File: src/rtl/qpsk_transmitter_if.sv
// qpsk_transmitter_if
// Groups the parallel DAC pins driven by the QPSK transmitter.
//   PLL_OUT_DA : DAC sample clock (inverted system clock)
//   DA_MODE    : DAC mode select, tied high
//   DA_WRTA    : DAC write strobe (same waveform as PLL_OUT_DA)
//   DAC_OUT    : offset-binary sample word, BIT_DAC bits
// Modports: master = transmitter side (drives), slave = DAC side (observes).
interface qpsk_transmitter_if #(
    parameter int BIT_DAC = 14
);
    logic               PLL_OUT_DA;
    logic               DA_MODE;
    logic               DA_WRTA;
    logic [BIT_DAC-1:0] DAC_OUT;

    modport master (
        output PLL_OUT_DA,
        output DA_MODE,
        output DA_WRTA,
        output DAC_OUT
    );

    modport slave (
        input PLL_OUT_DA,
        input DA_MODE,
        input DA_WRTA,
        input DAC_OUT
    );
endinterface

File: src/rtl/qpsk_transmitter.sv
// qpsk_transmitter
// Self-contained QPSK transmitter: PRBS-9 source, 2 bits/symbol QPSK
// mapping, rectangular pulse of SPS samples per symbol, and digital
// upconversion at fs/4 onto a parallel offset-binary DAC.
// Ports:
//   CLOCK_50 : 50 MHz system / sample clock
//   SW       : asynchronous active-low reset (0 = reset)
//   dac      : DAC pin bundle (master modport)
// Parameters:
//   BIT_DAC  : DAC width (14 only)
//   SPS      : samples per symbol, 2..256
//   AMP      : symbol amplitude in LSBs, < 2^(BIT_DAC-1)
//   SEED     : nonzero PRBS reset value
module qpsk_transmitter #(
    parameter int         BIT_DAC = 14,
    parameter int         SPS     = 8,
    parameter int         AMP     = 4096,
    parameter logic [8:0] SEED    = 9'h1FF
) (
    input  logic               CLOCK_50,
    input  logic               SW,
    qpsk_transmitter_if.master dac
);

    localparam int                          CW       = $clog2(SPS);
    localparam logic [CW-1:0]               SYM_LAST = CW'(SPS - 1);
    localparam logic signed [BIT_DAC-1:0]   A_POS    = BIT_DAC'(AMP);
    localparam logic signed [BIT_DAC-1:0]   A_NEG    = BIT_DAC'(-AMP);
    localparam logic [BIT_DAC-1:0]          MIDSCALE = {1'b1, {(BIT_DAC-1){1'b0}}};

    logic [8:0]                lfsr;
    logic [CW-1:0]             sym_cnt;
    logic [1:0]                phase;
    logic [BIT_DAC-1:0]        dac_q;

    logic                      sym_end;
    logic [8:0]                lfsr_nxt;
    logic signed [BIT_DAC-1:0] s;
    logic [BIT_DAC-1:0]        dac_nxt;

    // One Fibonacci step of x^9 + x^5 + 1.
    function automatic logic [8:0] prbs_step(input logic [8:0] l);
        return {l[7:0], l[8] ^ l[4]};
    endfunction

    assign sym_end  = (sym_cnt == SYM_LAST);
    // Two bits are consumed per symbol, so the generator moves two steps
    // in the single cycle where the symbol boundary is crossed.
    assign lfsr_nxt = prbs_step(prbs_step(lfsr));

    // fs/4 mixer: cos/sin take only the values 0/+-1, so the upconverted
    // sample reduces to picking I, -Q, -I, Q in turn.
    always_comb begin
        s = A_POS;
        unique case (phase)
            2'd0:    s = lfsr[0] ? A_NEG : A_POS;   //  I
            2'd1:    s = lfsr[1] ? A_POS : A_NEG;   // -Q
            2'd2:    s = lfsr[0] ? A_POS : A_NEG;   // -I
            default: s = lfsr[1] ? A_NEG : A_POS;   //  Q
        endcase
    end

    // Two's complement to offset binary: flip the sign bit.
    assign dac_nxt = {~s[BIT_DAC-1], s[BIT_DAC-2:0]};

    always_ff @(posedge CLOCK_50 or negedge SW) begin
        if (!SW) begin
            lfsr    <= SEED;
            sym_cnt <= '0;
            phase   <= 2'd0;
            dac_q   <= MIDSCALE;
        end else begin
            phase <= phase + 2'd1;
            dac_q <= dac_nxt;
            if (sym_end) begin
                sym_cnt <= '0;
                lfsr    <= lfsr_nxt;
            end else begin
                sym_cnt <= sym_cnt + CW'(1);
            end
        end
    end

    // DAC latches on its clock's rising edge, half a cycle after DAC_OUT
    // changes, giving full half-period setup and hold. Runs through reset.
    assign dac.PLL_OUT_DA = ~CLOCK_50;
    assign dac.DA_WRTA    = ~CLOCK_50;
    assign dac.DA_MODE    = 1'b1;
    assign dac.DAC_OUT    = dac_q;

endmodule

File: src/flat_wrapper.sv
// flat-port wrapper written by rule: the top's interface ports become plain ports
module qpsk_transmitter_flat 
#(
    parameter int         BIT_DAC = 14,
    parameter int         SPS     = 8,
    parameter int         AMP     = 4096,
    parameter logic [8:0] SEED    = 9'h1FF
)
  (CLOCK_50, SW, dac_PLL_OUT_DA, dac_DA_MODE, dac_DA_WRTA, dac_DAC_OUT);
  qpsk_transmitter_if #(.BIT_DAC(BIT_DAC)) dac_i ();
  input  logic CLOCK_50;
  input  logic SW;
  output wire logic [$bits(dac_i.PLL_OUT_DA)-1:0] dac_PLL_OUT_DA;
  output wire logic [$bits(dac_i.DA_MODE)-1:0] dac_DA_MODE;
  output wire logic [$bits(dac_i.DA_WRTA)-1:0] dac_DA_WRTA;
  output wire logic [$bits(dac_i.DAC_OUT)-1:0] dac_DAC_OUT;
  assign dac_PLL_OUT_DA = dac_i.PLL_OUT_DA;
  assign dac_DA_MODE = dac_i.DA_MODE;
  assign dac_DA_WRTA = dac_i.DA_WRTA;
  assign dac_DAC_OUT = dac_i.DAC_OUT;
  qpsk_transmitter #(.BIT_DAC(BIT_DAC), .SPS(SPS), .AMP(AMP), .SEED(SEED)) u_core (.CLOCK_50(CLOCK_50), .SW(SW), .dac(dac_i));
endmodule
File: config.mk
export PLATFORM = ihp-sg13g2
export DESIGN_NAME = qpsk_transmitter_flat
export DESIGN_NICKNAME = d
export VERILOG_FILES = /design/src/rtl/qpsk_transmitter_if.sv /design/src/rtl/qpsk_transmitter.sv /design/src/flat_wrapper.sv
export SDC_FILE = /design/constraint.sdc
export NUM_CORES = 1
export LEC_CHECK = 0
export ABC_AREA = 1
export BUFFER_PORTS_ARGS = -buffer_cell sg13g2_buf_2
export CORE_AREA = 20 20 83 86
export DETAILED_ROUTE_END_ITERATION = 8
export DIE_AREA = 0 0 103 106
export PLACE_DENSITY = 0.63
export SLEW_MARGIN = 20
export SYNTH_ARGS = -nofsm -noshare
export SYNTH_HDL_FRONTEND = slang
export SYNTH_SLANG_ARGS = --single-unit
File: constraint.sdc
create_clock -name CLOCK_50 -period 0.8 [get_ports CLOCK_50]
set_clock_uncertainty 0.05 [all_clocks]
set_input_delay 0.04 -clock CLOCK_50 [delete_from_list [all_inputs] [get_ports CLOCK_50]]
set_output_delay 0.04 -clock CLOCK_50 [all_outputs]
set_load 0.005 [all_outputs]
File: ihp-sg13g2_excerpts/config.mk
# Excerpt of ihp-sg13g2/config.mk
# The design's config.mk overrides what is set with ?=.
export DONT_USE_CELLS += \
sg13g2_lgcp_1 \
sg13g2_sighold \
sg13g2_slgcp_1 \
sg13g2_dfrbp_2
export IO_PLACER_V ?= Metal2
export IO_PLACER_H ?= Metal3
export CORE_MARGIN ?= 17.5
export PLACE_DENSITY ?= 0.65
export MIN_ROUTING_LAYER    ?= Metal2
export MAX_ROUTING_LAYER    ?= Metal5
File: ihp-sg13g2_excerpts/tech.lef
# Excerpt of ihp-sg13g2/lef/sg13g2_tech.lef
LAYER Metal1
  TYPE ROUTING ;
  DIRECTION HORIZONTAL ;
  PITCH 0.42 ;
  WIDTH 0.16 ;
END Metal1
LAYER Metal2
  TYPE ROUTING ;
  DIRECTION VERTICAL ;
  PITCH 0.48 ;
  WIDTH 0.20 ;
END Metal2
LAYER Metal3
  TYPE ROUTING ;
  DIRECTION HORIZONTAL ;
  PITCH 0.42 ;
  WIDTH 0.20 ;
END Metal3
LAYER Metal4
  TYPE ROUTING ;
  DIRECTION VERTICAL ;
  PITCH 0.48 ;
  WIDTH 0.20 ;
END Metal4
LAYER Metal5
  TYPE ROUTING ;
  DIRECTION HORIZONTAL ;
  PITCH 0.42 ;
  WIDTH 0.20 ;
END Metal5
# Excerpt of ihp-sg13g2/lef/sg13g2_stdcell.lef
SITE CoreSite
  CLASS CORE ;
  SIZE 0.48 BY 3.78 ;
END CoreSite
File: ihp-sg13g2_excerpts/setRC.tcl
# Excerpt of ihp-sg13g2/setRC.tcl
# kohm/um and pF/um, for estimates until the routed wires are extracted.
set_layer_rc -layer Metal2 -resistance 2.53519E-03 -capacitance 1.69121E-04
set_layer_rc -layer Metal3 -resistance 1.54329E-03 -capacitance 1.82832E-04
set_layer_rc -layer Metal4 -resistance 6.31424E-04 -capacitance 1.66454E-04
set_layer_rc -layer Metal5 -resistance 6.84051E-04 -capacitance 8.57431E-05
set_wire_rc -signal -resistance 2.07259E-03 -capacitance 1.73072E-04
set_wire_rc -clock -resistance 2.48603E-03 -capacitance 1.44812E-04
File: ihp-sg13g2_excerpts/cells.lib
/* Excerpt of the cell library that the flow read, with its values unchanged. It holds, for a
   selection of cell families, the type with the most instances after synthesis (run 1). Everything
   else is left out. */
/* ihp-sg13g2/lib/sg13g2_stdcell_typ_1p20V_25C.lib */
library (sg13g2_stdcell_typ_1p20V_25C) {
  delay_model : table_lookup;
  capacitive_load_unit (1,pf);
  leakage_power_unit : "1pW";
  time_unit : "1ns";
  voltage_unit : "1V";
  nom_temperature : 25;
  nom_voltage : 1.2;
  operating_conditions (sg13g2_stdcell_typ_1p20V_25C) {
    process : 1;
    temperature : 25;
    voltage : 1.2;
  }
  cell (sg13g2_buf_1) {
    area : 7.2576;
    cell_leakage_power : 110.317;
    pin (X) {
      direction : "output";
      function : "A";
      max_capacitance : 0.3;
    }
    pin (A) {
      direction : "input";
      capacitance : 0.00226339;
    }
  }
  cell (sg13g2_dfrbpq_1) {
    area : 48.9888;
    cell_leakage_power : 510.516;
    pin (Q) {
      direction : "output";
      function : "IQ";
      max_capacitance : 0.3;
    }
    pin (CLK) {
      direction : "input";
      capacitance : 0.00276968;
    }
    pin (D) {
      direction : "input";
      capacitance : 0.00141962;
    }
    pin (RESET_B) {
      direction : "input";
      capacitance : 0.00508666;
    }
    ff (IQ,IQN) {
      clear : "RESET_B'";
      clocked_on : "CLK";
      next_state : "D";
    }
  }
  cell (sg13g2_inv_1) {
    area : 5.4432;
    cell_leakage_power : 63.0032;
    pin (Y) {
      direction : "output";
      function : "!(A)";
      max_capacitance : 0.3;
    }
    pin (A) {
      direction : "input";
      capacitance : 0.00286745;
    }
  }
  cell (sg13g2_nand2_1) {
    area : 7.2576;
    cell_leakage_power : 81.2456;
    pin (Y) {
      direction : "output";
      function : "!(A*B)";
      max_capacitance : 0.3;
    }
    pin (A) {
      direction : "input";
      capacitance : 0.00288593;
    }
    pin (B) {
      direction : "input";
      capacitance : 0.00297812;
    }
  }
}
* Yosys cells after proc, flatten, opt, wreduce, memory -nomap -nowiden *
Index checks and enable logic that the tools add are counted.

storage, ports and cells
  output and inout bits = 17
  bits in read-only memories = 0
  bits in latches = 0
  memories = 0
  RAM bits = 0
  register bits after elaboration = 28

operators by class
  div/mod/pow operators = 0
  magnitude comparators = 0
  multiplexer cells = 6
  bitwise operators = 4
  shift operators = 0
  $mul = 0
  reductions and logical operators = 1
  equal/unequal tests = 3
  add/sub/neg operators = 2

operators by type and width
  operator               number
  $mux W14               4
  $pmux W14 S3           1
  $add A3 B1 Y3 const B  1
  $eq A3 B3 Y1 const B   1
  $mux W3                1
  $add A2 B1 Y2 const B  1
  $eq A2 B1 Y1 const B   1
  $eq A2 B2 Y1 const B   1
  $logic_not A2 Y1       1
  $not A1 Y1             2
  $xor A1 B1 Y1          2

* Depth between registers and ports, before layout *
Gate-level depths: netlist (run 1).

  depth in word-level cells = 3
  depth in mapped cells = 4

* Cells and area after synthesis (run 1), for the excerpt's cell types *
cells by type
  cell                          number  area (sq um)
  nand2_1                       32      232.2
  dfrbpq_1                      16      783.8
  buf_1                         14      101.6
  inv_1                         7       38.1
  types not in the excerpt (8)  13      147.0
  total                         82      1302.7

==> summary.md, run 1 <==
| Metric | Value |
|---|---|
| PD cells | `1030 mW/mm²` |
| Initial antenna violation count | `0` |
| # rows | `16` |
| Crit path DAT | `0.68 ns` |
| Max Cap Viol | `0` |
| Worst skew pair latency | `0.18 ns` |
| Crit path capture type | `output pin` |
| Worst Max-Slew Pin Slew | `0.220 ns` |
| Crit Path Category | `clock port to output pin` |
| Global-route wire length before repair | `2860 µm` |
| Final worst slack | `0.0282 ns` |
| Vias in the first global route | `469` |
| Fin cells | `97` |
| CTS Buf Count | `5` |
| Hold Slack | `0.131 ns` |
| Most used cell, CP | `buf_2` |
| Crit-path cells | `buf_2, buf_2, inv_1, buf_2` |
| Placed Cells incl. Taps | `88` |
| Routed wire length | `1780 µm` |
| RSZ-0062 raised after global routing | `yes` |
| Share of cells above drive strength 1 | `16.5%` |
| DRT Pass-1 Iters | `4` |
| Die height | `106 µm` |
| Count of cell types in the netlist | `12` |
| CP peak stage delay | `0.10 ns` |
| Slew headroom | `91.2%` |
| Yosys reg bits | `16` |
| CTS root buf | `buf_2` |
| DRC viols | `0` |
| Tap cells | `0` |
| Vias per inst | `4.55` |
| Final TNS setup | `0 ns` |
| All-Layer GR Usage | `2.56%` |
| Main combinational cell family by area after synthesis | `simple AND/OR/NAND/NOR gates` |
| Post-Syn Instances | `82` |
| Compound-gate portion of the synthesized area | `0%` |
| Fill cells | `244` |
| Post-CTS Hold Buffers | `0` |
| Io pins | `19` |
| Clock-pin slew on the worst setup and hold paths | `0.05 ns` |
| Synth warnings | `1` |
| Final Hold Viols | `0` |
| Final Wtd Congestion | `0.473` |
| Post-DP HPWL | `1380 µm` |
| Detail-routed net length per standard cell | `18.3 µm` |
| Hold WC Path Type | `primary input to asynchronous set/reset pin` |
| Die area | `0.0109 mm²` |
| Total congestion overflow | `0` |
| Fraction of synthesized cell area in xor and xnor cells | `5.57%` |
| Simple-gate share of the synthesized area | `21.7%` |
| Core ar. | `0.00377 mm²` |
| Critical-path top delay cell | `buf_2` |
| Critical path buffer and inverter count | `4` |
| R2R setup slack | `0.08 ns` |
| Fin area | `0.00145 mm²` |
| Post-synthesis mux area share | `0%` |
| CTS H-tree depth | `2` |
| Post-route ant nets | `0` |
| Area delta synth->final | `11.3%` |
| DP Area | `0.00137 mm²` |
| Pre-CTS WS | `0.0566 ns` |
| Max-fanout violation count | `0` |
| Diode count | `0` |
| Seq/Total Area, Yosys | `60.2%` |
| Port bufs | `5` |
| Die width | `103 µm` |
| Nets | `98` |
| Maximum clock insertion buffer count | `2` |
| Outcome | `completed` |
| Final setup vio count | `0` |
| Maximum number of pins on one net before global-route repair | `9` |
| Peak supply drop | `0.00377 V` |
| CP top delay family | `buffers and inverters` |
| CTS tree | `built` |
| Vias | `441` |
| Mapped Area | `0.00130 mm²` |
| Detailed Route Iter0 Violations | `20` |
| CP startpoint kind | `clock port` |
| Crit-path max FO | `6` |
| Syn_area_per_cell | `15.9 µm²` |
| Initial Util | `34.5%` |
| CP Data Required Time | `0.71 ns` |
| LEAKAGE | `149 nW` |
| Slew Limit Fails | `0` |
## report_power, final
part           total [mW]  internal (mW)  switching [mW]
Clock               0.431          0.202           0.230
Sequential           1.04           1.04        0.000351
Combinational      0.0244        0.00451          0.0199
Total                1.50           1.25           0.250
## cells in the final DEF, fill, tap and decap left out, drive strengths merged
| master | netlist | routed |
|---|---|---|
| buf | 15 | 15 |
| nand2 | 33 | 33 |
| nor2b | 1 | 1 |
| tiehi | 1 | 2 |
| tielo | 1 | 12 |
| xor2 | 2 | 2 |
| dfrbpq | 16 | 16 |
| inv | 7 | 10 |
| nand3 | 3 | 3 |
| xnor2 | 3 | 3 |
## per-stage QoR
| stage | power [mW] | utilization [%] |
|---|---|---|
| global route | 1.56 | 38.4 |
| global placement | 1.16 | 36.4 |
| finish | 1.50 | 38.4 |
| detailed placement | 1.16 | 36.4 |
| floorplan | 1.12 | - |
| CTS | 1.51 | 38.2 |
## timing repair
action | 4_1_cts | 5_1_grt
endpoints found under the setup margin | 0 | 10
setup buffers | 0 | 0
gates resized for setup | 0 | 2
## sequential cells by signal, summed over array words and instances (netlist names)
name                cells
u_core.lfsr             9
u_core.sym_cnt          3
u_core.dac.DAC_OUT      2
u_core.phase            2
## cells by family (layout without fill, tap and decap cells)
logic type,after synthesis,count (layout)
other,2,14
DFF,16,16
xor gates and xnor gates,5,5
buffers and inverters,22,25
and+or+nand+nor,37,37
## area by class of cell
cell class / count / area, µm² / share of cell area [%]
Clock buffer: 8 / 70.8 / 4.88
Clock inverter: 4 / 21.8 / 1.50
Inverter: 6 / 32.7 / 2.25
Multi-Input combinational cell: 42 / 356 / 24.5
Sequential cell: 16 / 786 / 54.2
Tie cell: 14 / 102 / 7.01
Timing Repair Buffer: 7 / 81.6 / 5.63
## final timing paths
kind | startpoint | end | depth (start not counted)
setup / recovery | CLOCK_50 | dac_DA_WRTA | 4
hold / removal | SW | u_core.sym_cnt[2] | 2
setup reg to reg | u_core.sym_cnt[1] | u_core.lfsr[0] | 5
hold reg to reg | u_core.sym_cnt[0] | u_core.sym_cnt[0] | 1
max in group asynchronous | SW | u_core.lfsr[0] | 2
min in group CLOCK_50 | u_core.sym_cnt[0] | u_core.sym_cnt[0] | 1
## cells in the mapped netlist
cell type  instances  area share, %
tielo              1           0.56
dfrbpq_1          16             60
buf_1             14            7.8
buf_2              1           0.70
xor2_1             2            2.2
xnor2_1            3            3.3
nor2b_2            1           0.97
nand2_1           32             18
nand3_1            3            2.1
nand2_2            1           0.84
tiehi              1           0.56
inv_1              7            2.9
## routing by layer
layer	global-route usage, %	wire (µm)	vias to the layer above
Metal1	-	-	255
Metal5	0	0	-
Metal4	0	5	0
Metal3	3.75	723	2
Metal2	6.99	1050	184
(Power assumes the default switching activity.)
==> inputs of run 2 (changes only) <==
--- a/config.mk
+++ b/config.mk
@@ -11,6 +11,7 @@
 export DETAILED_ROUTE_END_ITERATION = 8
 export DIE_AREA = 0 0 103 106
 export PLACE_DENSITY = 0.63
+export SKIP_LAST_GASP = 1
 export SLEW_MARGIN = 20
 export SYNTH_ARGS = -nofsm -noshare
 export SYNTH_HDL_FRONTEND = slang
==> constraint.sdc (replaced) <==
create_clock -name CLOCK_50 -period 0.8 [get_ports CLOCK_50]
set_clock_uncertainty 0.05 [all_clocks]
set_input_delay 0.2 -clock CLOCK_50 [delete_from_list [all_inputs] [get_ports CLOCK_50]]
set_output_delay 0.2 -clock CLOCK_50 [all_outputs]
set_load 0.005 [all_outputs]
==> summary.md, run 2 (synthesized netlist as in run 1, its figures left out) <==
| Metric | Value |
|---|---|
| Max-fanout violation count | `0 (unchanged)` |
| Die height | `106 µm (unchanged)` |
| Crit path capture type | `output pin (unchanged)` |
| Worst skew pair latency | `0.25 ns (was 0.18 ns)` |
| CP startpoint kind | `clock port (unchanged)` |
| LEAKAGE | `143 nW (was 149 nW)` |
| Global-route wire length before repair | `2930 µm (was 2860 µm)` |
| Share of cells above drive strength 1 | `21.0% (was 16.5%)` |
| Metal4 WL | `3 µm (was 5 µm)` |
| CTS Buf Count | `5 (unchanged)` |
| Final setup vio count | `0 (unchanged)` |
| CTS tree | `built (unchanged)` |
| Tap cells | `0 (unchanged)` |
| Hold WC Path Type | `flip-flop to flip-flop (was primary input to asynchronous set/reset pin)` |
| Clock-pin slew on the worst setup and hold paths | `0.06 ns (was 0.05 ns)` |
| Slew headroom | `95.3% (was 91.2%)` |
| Crit-path cells | `buf_16, inv_8, buf_8 (was buf_2, buf_2, inv_1, buf_2)` |
| CTS H-tree depth | `2 (unchanged)` |
| Worst Max-Slew Pin Slew | `0.117 ns (was 0.220 ns)` |
| Initial antenna violation count | `0 (unchanged)` |
| CP Data Required Time | `0.55 ns (was 0.71 ns)` |
| Slew Limit Fails | `0 (unchanged)` |
| Io pins | `19 (unchanged)` |
| Nets | `102 (was 98)` |
| All-Layer GR Usage | `2.78% (was 2.56%)` |
| Largest regs | `u_core.lfsr x9, u_core.sym_cnt x3 (unchanged)` |
| Commonest non-fill, non-tap cells in the layout | `nand2_1 (32), dfrbpq_1 (13), tielo (12), buf_2 (9), inv_1 (8) (was nand2_1 (32), dfrbpq_1 (15), tielo (12), buf_2 (11), inv_1 (10))` |
| Final TNS setup | `0 ns (unchanged)` |
| Commonest non-fill, non-tap cell in the layout | `nand2_1 (unchanged)` |
| Final Wtd Congestion | `0.473 (about the same)` |
| # rows | `16 (unchanged)` |
| CP peak stage delay | `0.07 ns (was 0.10 ns)` |
| RSZ-0062 raised after global routing | `yes (unchanged)` |
| Metal3 wire len | `717 µm (was 723 µm)` |
| R2R setup slack | `0.05 ns (was 0.08 ns)` |
| Final Hold Viols | `0 (unchanged)` |
| WL Metal2 | `1180 µm (was 1050 µm)` |
| PD cells | `1240 mW/mm² (was 1030 mW/mm²)` |
| Die area | `0.0109 mm² (unchanged)` |
| Detail-routed net length per standard cell | `19.0 µm (was 18.3 µm)` |
| Max reg flops | `9 (unchanged)` |
| Critical-path top delay cell | `buf_16 (was buf_2)` |
| CTS root buf | `buf_2 (unchanged)` |
| Routed wire length | `1900 µm (was 1780 µm)` |
| Post-DP HPWL | `1410 µm (was 1380 µm)` |
| Final worst slack | `0.00412 ns (was 0.0282 ns)` |
| DRT Pass-1 Iters | `4 (unchanged)` |
| Detailed Route Iter0 Violations | `20 (unchanged)` |
| Biggest register | `u_core.lfsr (unchanged)` |
| Peak supply drop | `0.00955 V (was 0.00377 V)` |
| Outcome | `completed (unchanged)` |
| DRC viols | `0 (unchanged)` |
| Initial Util | `34.5% (unchanged)` |
| Vias per inst | `4.49 (was 4.55)` |
| Pre-CTS WS | `0.0564 ns (was 0.0566 ns)` |
| Vias in the first global route | `467 (was 469)` |
| Crit-path max FO | `6 (unchanged)` |
| Diode count | `0 (unchanged)` |
| Maximum number of pins on one net before global-route repair | `9 (unchanged)` |
| Core ar. | `0.00377 mm² (unchanged)` |
| Total congestion overflow | `0 (unchanged)` |
| Port bufs | `5 (unchanged)` |
| Maximum clock insertion buffer count | `2 (unchanged)` |
| Die width | `103 µm (unchanged)` |
| Crit path DAT | `0.55 ns (was 0.68 ns)` |
| Post-route ant nets | `0 (unchanged)` |
| Vias | `449 (was 441)` |
| Area delta synth->final | `20.3% (was 11.3%)` |
| Crit Path Category | `clock port to output pin (unchanged)` |
| Top Layer Used | `Metal4 (unchanged)` |
| Max Cap Viol | `0 (unchanged)` |
[run 2: worst paths after layout]
path | to | start | cells past startpoint
worst max-delay path | dac_DA_WRTA | CLOCK_50 | 3
min in group asynchronous | u_core.lfsr[6] | SW | 2
worst min-delay path | u_core.lfsr[5] | u_core.lfsr[3] | 2
worst min register to register | u_core.lfsr[5] | u_core.lfsr[3] | 2
max in group asynchronous | u_core.lfsr[7] | SW | 2
worst max register to register | u_core.lfsr[1] | u_core.sym_cnt[2] | 5
[run 2: critical path: cells and delay by family]
family / cells / cell delay, ns
buf+inv: 3 / 0.15
[run 2: metal layers]
metal	up-vias	track usage, %
Metal5	-	0
Metal4	0	0
Metal3	2	3.95
Metal2	184	7.77
Metal1	263	-
[run 2: area by class of cell]
cell class / instances / area [µm²]
inverter: 6 / 32.7
clock inverter: 4 / 47.2
timing repair buffer: 9 / 99.8
sequential: 16 / 789
tie: 14 / 102
fill: 246 / 2210
clock buffer: 9 / 142
multi-input combinational: 42 / 356
[run 2: power by group]
group          internal, mW  switching, mW
Clock                 0.541          0.341
Combinational       0.00507         0.0199
Sequential             1.04       0.000277
Total                  1.59          0.361
[run 2: metrics by stage]
stage | hold WS [ns] | utilization (%) | area [µm²] | power (mW) | std cells
after global placement | 0.232 | 36.4 | 1380 | 1.16 | 88
after CTS | 0.162 | 40.0 | 1510 | 1.69 | 99
final | 0.166 | 41.5 | 1570 | 1.95 | 100
after detailed placement | 0.228 | 36.4 | 1380 | 1.16 | 88
after global routing | 0.169 | 41.5 | 1570 | 2.03 | 100
after floorplan | 0.178 | - | 1390 | 1.12 | 94
[run 2: timing repair]
action,in CTS,in global routing
resized for setup,7,7
hold buffers,0,0
endpoints found under the setup margin,2,3
setup buffers,4,1
endpoints found under the hold margin,0,0
cloned,0,0
==> inputs of run 3 (changes only) <==
--- a/config.mk
+++ b/config.mk
@@ -10,7 +10,8 @@
 export CORE_AREA = 20 20 83 86
 export DETAILED_ROUTE_END_ITERATION = 8
 export DIE_AREA = 0 0 103 106
-export PLACE_DENSITY = 0.63
+export PLACE_DENSITY = 0.59
+export SETUP_SLACK_MARGIN = 0.02
 export SKIP_LAST_GASP = 1
 export SLEW_MARGIN = 20
 export SYNTH_ARGS = -nofsm -noshare
==> constraint.sdc (replaced) <==
create_clock -name CLOCK_50 -period 0.87 [get_ports CLOCK_50]
set_clock_uncertainty 0.05 [all_clocks]
set_input_delay 0.2175 -clock CLOCK_50 [delete_from_list [all_inputs] [get_ports CLOCK_50]]
set_output_delay 0.2175 -clock CLOCK_50 [all_outputs]
set_load 0.005 [all_outputs]
==> summary.md, run 3 (synthesized netlist as in run 1, its figures left out) <==
| Metric | Value |
|---|---|
| WL Metal2 | `1000 µm (was 1180 µm)` |
| Detail-routed net length per standard cell | `18.4 µm (was 19.0 µm)` |
| DRT Pass-1 Iters | `2 (was 4)` |
| Core ar. | `0.00377 mm² (unchanged)` |
| Metal3 wire len | `869 µm (was 717 µm)` |
| Vias per inst | `4.61 (was 4.49)` |
| Largest regs | `u_core.lfsr x9, u_core.sym_cnt x3 (unchanged)` |
| CP startpoint kind | `clock port (unchanged)` |
| Post-route ant nets | `0 (unchanged)` |
| Total congestion overflow | `0 (unchanged)` |
| Detailed Route Iter0 Violations | `23 (was 20)` |
| Final setup vio count | `2 (was 0)` |
| Initial Util | `34.5% (unchanged)` |
| Clock-pin slew on the worst setup and hold paths | `0.06 ns (about the same)` |
| CP Data Required Time | `0.60 ns (was 0.55 ns)` |
| Crit path capture type | `output pin (unchanged)` |
| Die width | `103 µm (unchanged)` |
| Max Cap Viol | `0 (unchanged)` |
| Fin area | `0.00160 mm² (was 0.00157 mm²)` |
| CP top delay family | `buffers and inverters (unchanged)` |
| Max-fanout violation count | `0 (unchanged)` |
| CTS root buf | `buf_2 (unchanged)` |
| CP peak stage delay | `0.07 ns (about the same)` |
| Final Hold Viols | `0 (unchanged)` |
| Hold WC Path Type | `primary input to asynchronous set/reset pin (was flip-flop to flip-flop)` |
| Slew Limit Fails | `0 (unchanged)` |
| Diode count | `0 (unchanged)` |
| Global-route wire length before repair | `3060 µm (was 2930 µm)` |
| Share of cells above drive strength 1 | `16.5% (was 21.0%)` |
| RSZ-0062 raised after global routing | `yes (unchanged)` |
| Outcome | `complete, but fails checks (was completed)` |
| Die area | `0.0109 mm² (unchanged)` |
| All-Layer GR Usage | `2.80% (was 2.78%)` |
| Fin cells | `103 (was 100)` |
| Routed wire length | `1890 µm (was 1900 µm)` |
| Maximum number of pins on one net before global-route repair | `9 (unchanged)` |
| Peak supply drop | `0.00539 V (was 0.00955 V)` |
| Failing checks | `setup timing` |
| PD cells | `1250 mW/mm² (was 1240 mW/mm²)` |
| Most used cell, CP | `buf_16` |
| DP Area | `0.00136 mm² (was 0.00138 mm²)` |
| Crit-path cells | `buf_16, buf_16, inv_8, buf_8 (was buf_16, inv_8, buf_8)` |
| Commonest non-fill, non-tap cells in the layout | `nand2_1 (32), dfrbpq_1 (16), tielo (12), buf_2 (9) (was nand2_1 (32), dfrbpq_1 (13), tielo (12), buf_2 (9), inv_1 (8))` |
| Area delta synth->final | `22.7% (was 20.3%)` |
| Tap cells | `0 (unchanged)` |
| Io pins | `19 (unchanged)` |
| CTS H-tree depth | `2 (unchanged)` |
| Crit-path max FO | `4 (was 6)` |
| LEAKAGE | `141 nW (was 143 nW)` |
| CTS Buf Count | `5 (unchanged)` |
| Maximum clock insertion buffer count | `2 (unchanged)` |
| Worst skew pair latency | `0.25 ns (about the same)` |
| Nets | `104 (was 102)` |
| Pre-CTS WS | `0.0668 ns (was 0.0564 ns)` |
| Vias in the first global route | `511 (was 467)` |
| Crit Path Category | `clock port to output pin (unchanged)` |
| Critical path buffer and inverter count | `4 (was 3)` |
| Die height | `106 µm (unchanged)` |
| # rows | `16 (unchanged)` |
| Critical-path top delay cell | `buf_16 (unchanged)` |
| Slew headroom | `95.2% (was 95.3%)` |
| Max reg flops | `9 (unchanged)` |
| Placed Cells incl. Taps | `88 (unchanged)` |
| Post-DP HPWL | `1360 µm (was 1410 µm)` |
| Metal4 WL | `23 µm (was 3 µm)` |
| Initial antenna violation count | `0 (unchanged)` |
| Commonest non-fill, non-tap cell in the layout | `nand2_1 (unchanged)` |
| Worst Max-Slew Pin Slew | `0.121 ns (was 0.117 ns)` |
| Crit path DAT | `0.65 ns (was 0.55 ns)` |
| Final worst slack | `-0.0433 ns (was 0.00412 ns)` |
| Vias | `475 (was 449)` |
| CTS tree | `built (unchanged)` |
| Port bufs | `5 (unchanged)` |
| Biggest register | `u_core.lfsr (unchanged)` |
| DRC viols | `0 (unchanged)` |
| Final Wtd Congestion | `0.472 (was 0.473)` |
## run 3: changes by cell type in the layout (fill, tap and decap cells not counted)
cell	before	now
dfrbpq_2	3	0
buf_1	4	8
buf_8	3	2
buf_4	1	0
buf_16	1	2
dfrbpq_1	13	16
## run 3: final cells by class
class / instances / area, µm²
sequential: 16 / 784
clock inverter: 4 / 47.2
fill: 245 / 2180
timing repair buffer: 10 / 83.5
tie: 14 / 102
clock buffer: 11 / 194
inverter: 6 / 32.7
multi-input combinational: 42 / 356
## run 3: power by group
part	internal [mW]	switching, mW
logic	0.00467	0.0188
clock network	0.676	0.344
registers	0.957	0.000248
## run 3: worst register-to-register path, stage delays in order, from the launching register on
cell and delay (ns):
dfrbpq_1 0.24, nand2_2 0.09, nor2b_2 0.12, buf_1 0.13, nand2_1 0.07, nand2_1 0.05
## run 3: what timing repair did
| action | in CTS | in global routing |
|---|---|---|
| gates resized for setup | 13 | 1 |
| hold buffers | 0 | 0 |
| setup buffers | 3 | 3 |
| pin swaps | 0 | 0 |
| setup endpoints to repair | 2 | 4 |
## run 3: path summary, 6_finish.rpt
path                            cells past startpoint              to              start  slack (ns)
worst max-delay path                                4  dac_PLL_OUT_DA           CLOCK_50       -0.04
worst min-delay path                                1  u_core.lfsr[6]                 SW        0.08
worst max register to register                      5  u_core.lfsr[5]  u_core.sym_cnt[0]        0.06
worst min register to register                      2  u_core.lfsr[3]     u_core.lfsr[1]        0.20
max in group asynchronous                           2  u_core.lfsr[1]                 SW        0.44
min in group CLOCK_50                               2  u_core.lfsr[3]     u_core.lfsr[1]        0.20
## run 3: layer usage
metal / vias to the layer above / track usage (%) / share of wire, %
Metal3: 4 / 4.84 / 46
Metal2: 204 / 6.62 / 53
Metal4: 0 / 0 / 1.2
Metal5: - / 0 / 0
Metal1: 267 / - / -
## run 3: stage by stage
| step | total power, mW | hold WS (ns) | setup TNS [ns] | utilization, % |
|---|---|---|---|---|
| after global routing | 2.09 | 0.0341 | -0.109 | 42.4 |
| after floorplan | 1.03 | 0.195 | 0 | - |
| after global placement | 1.06 | 0.225 | 0 | 36.0 |
| final | 2.00 | 0.0819 | -0.0859 | 42.4 |
| after CTS | 2.00 | 0.0667 | -0.0951 | 41.7 |
| after detailed placement | 1.07 | 0.223 | 0 | 36.0 |
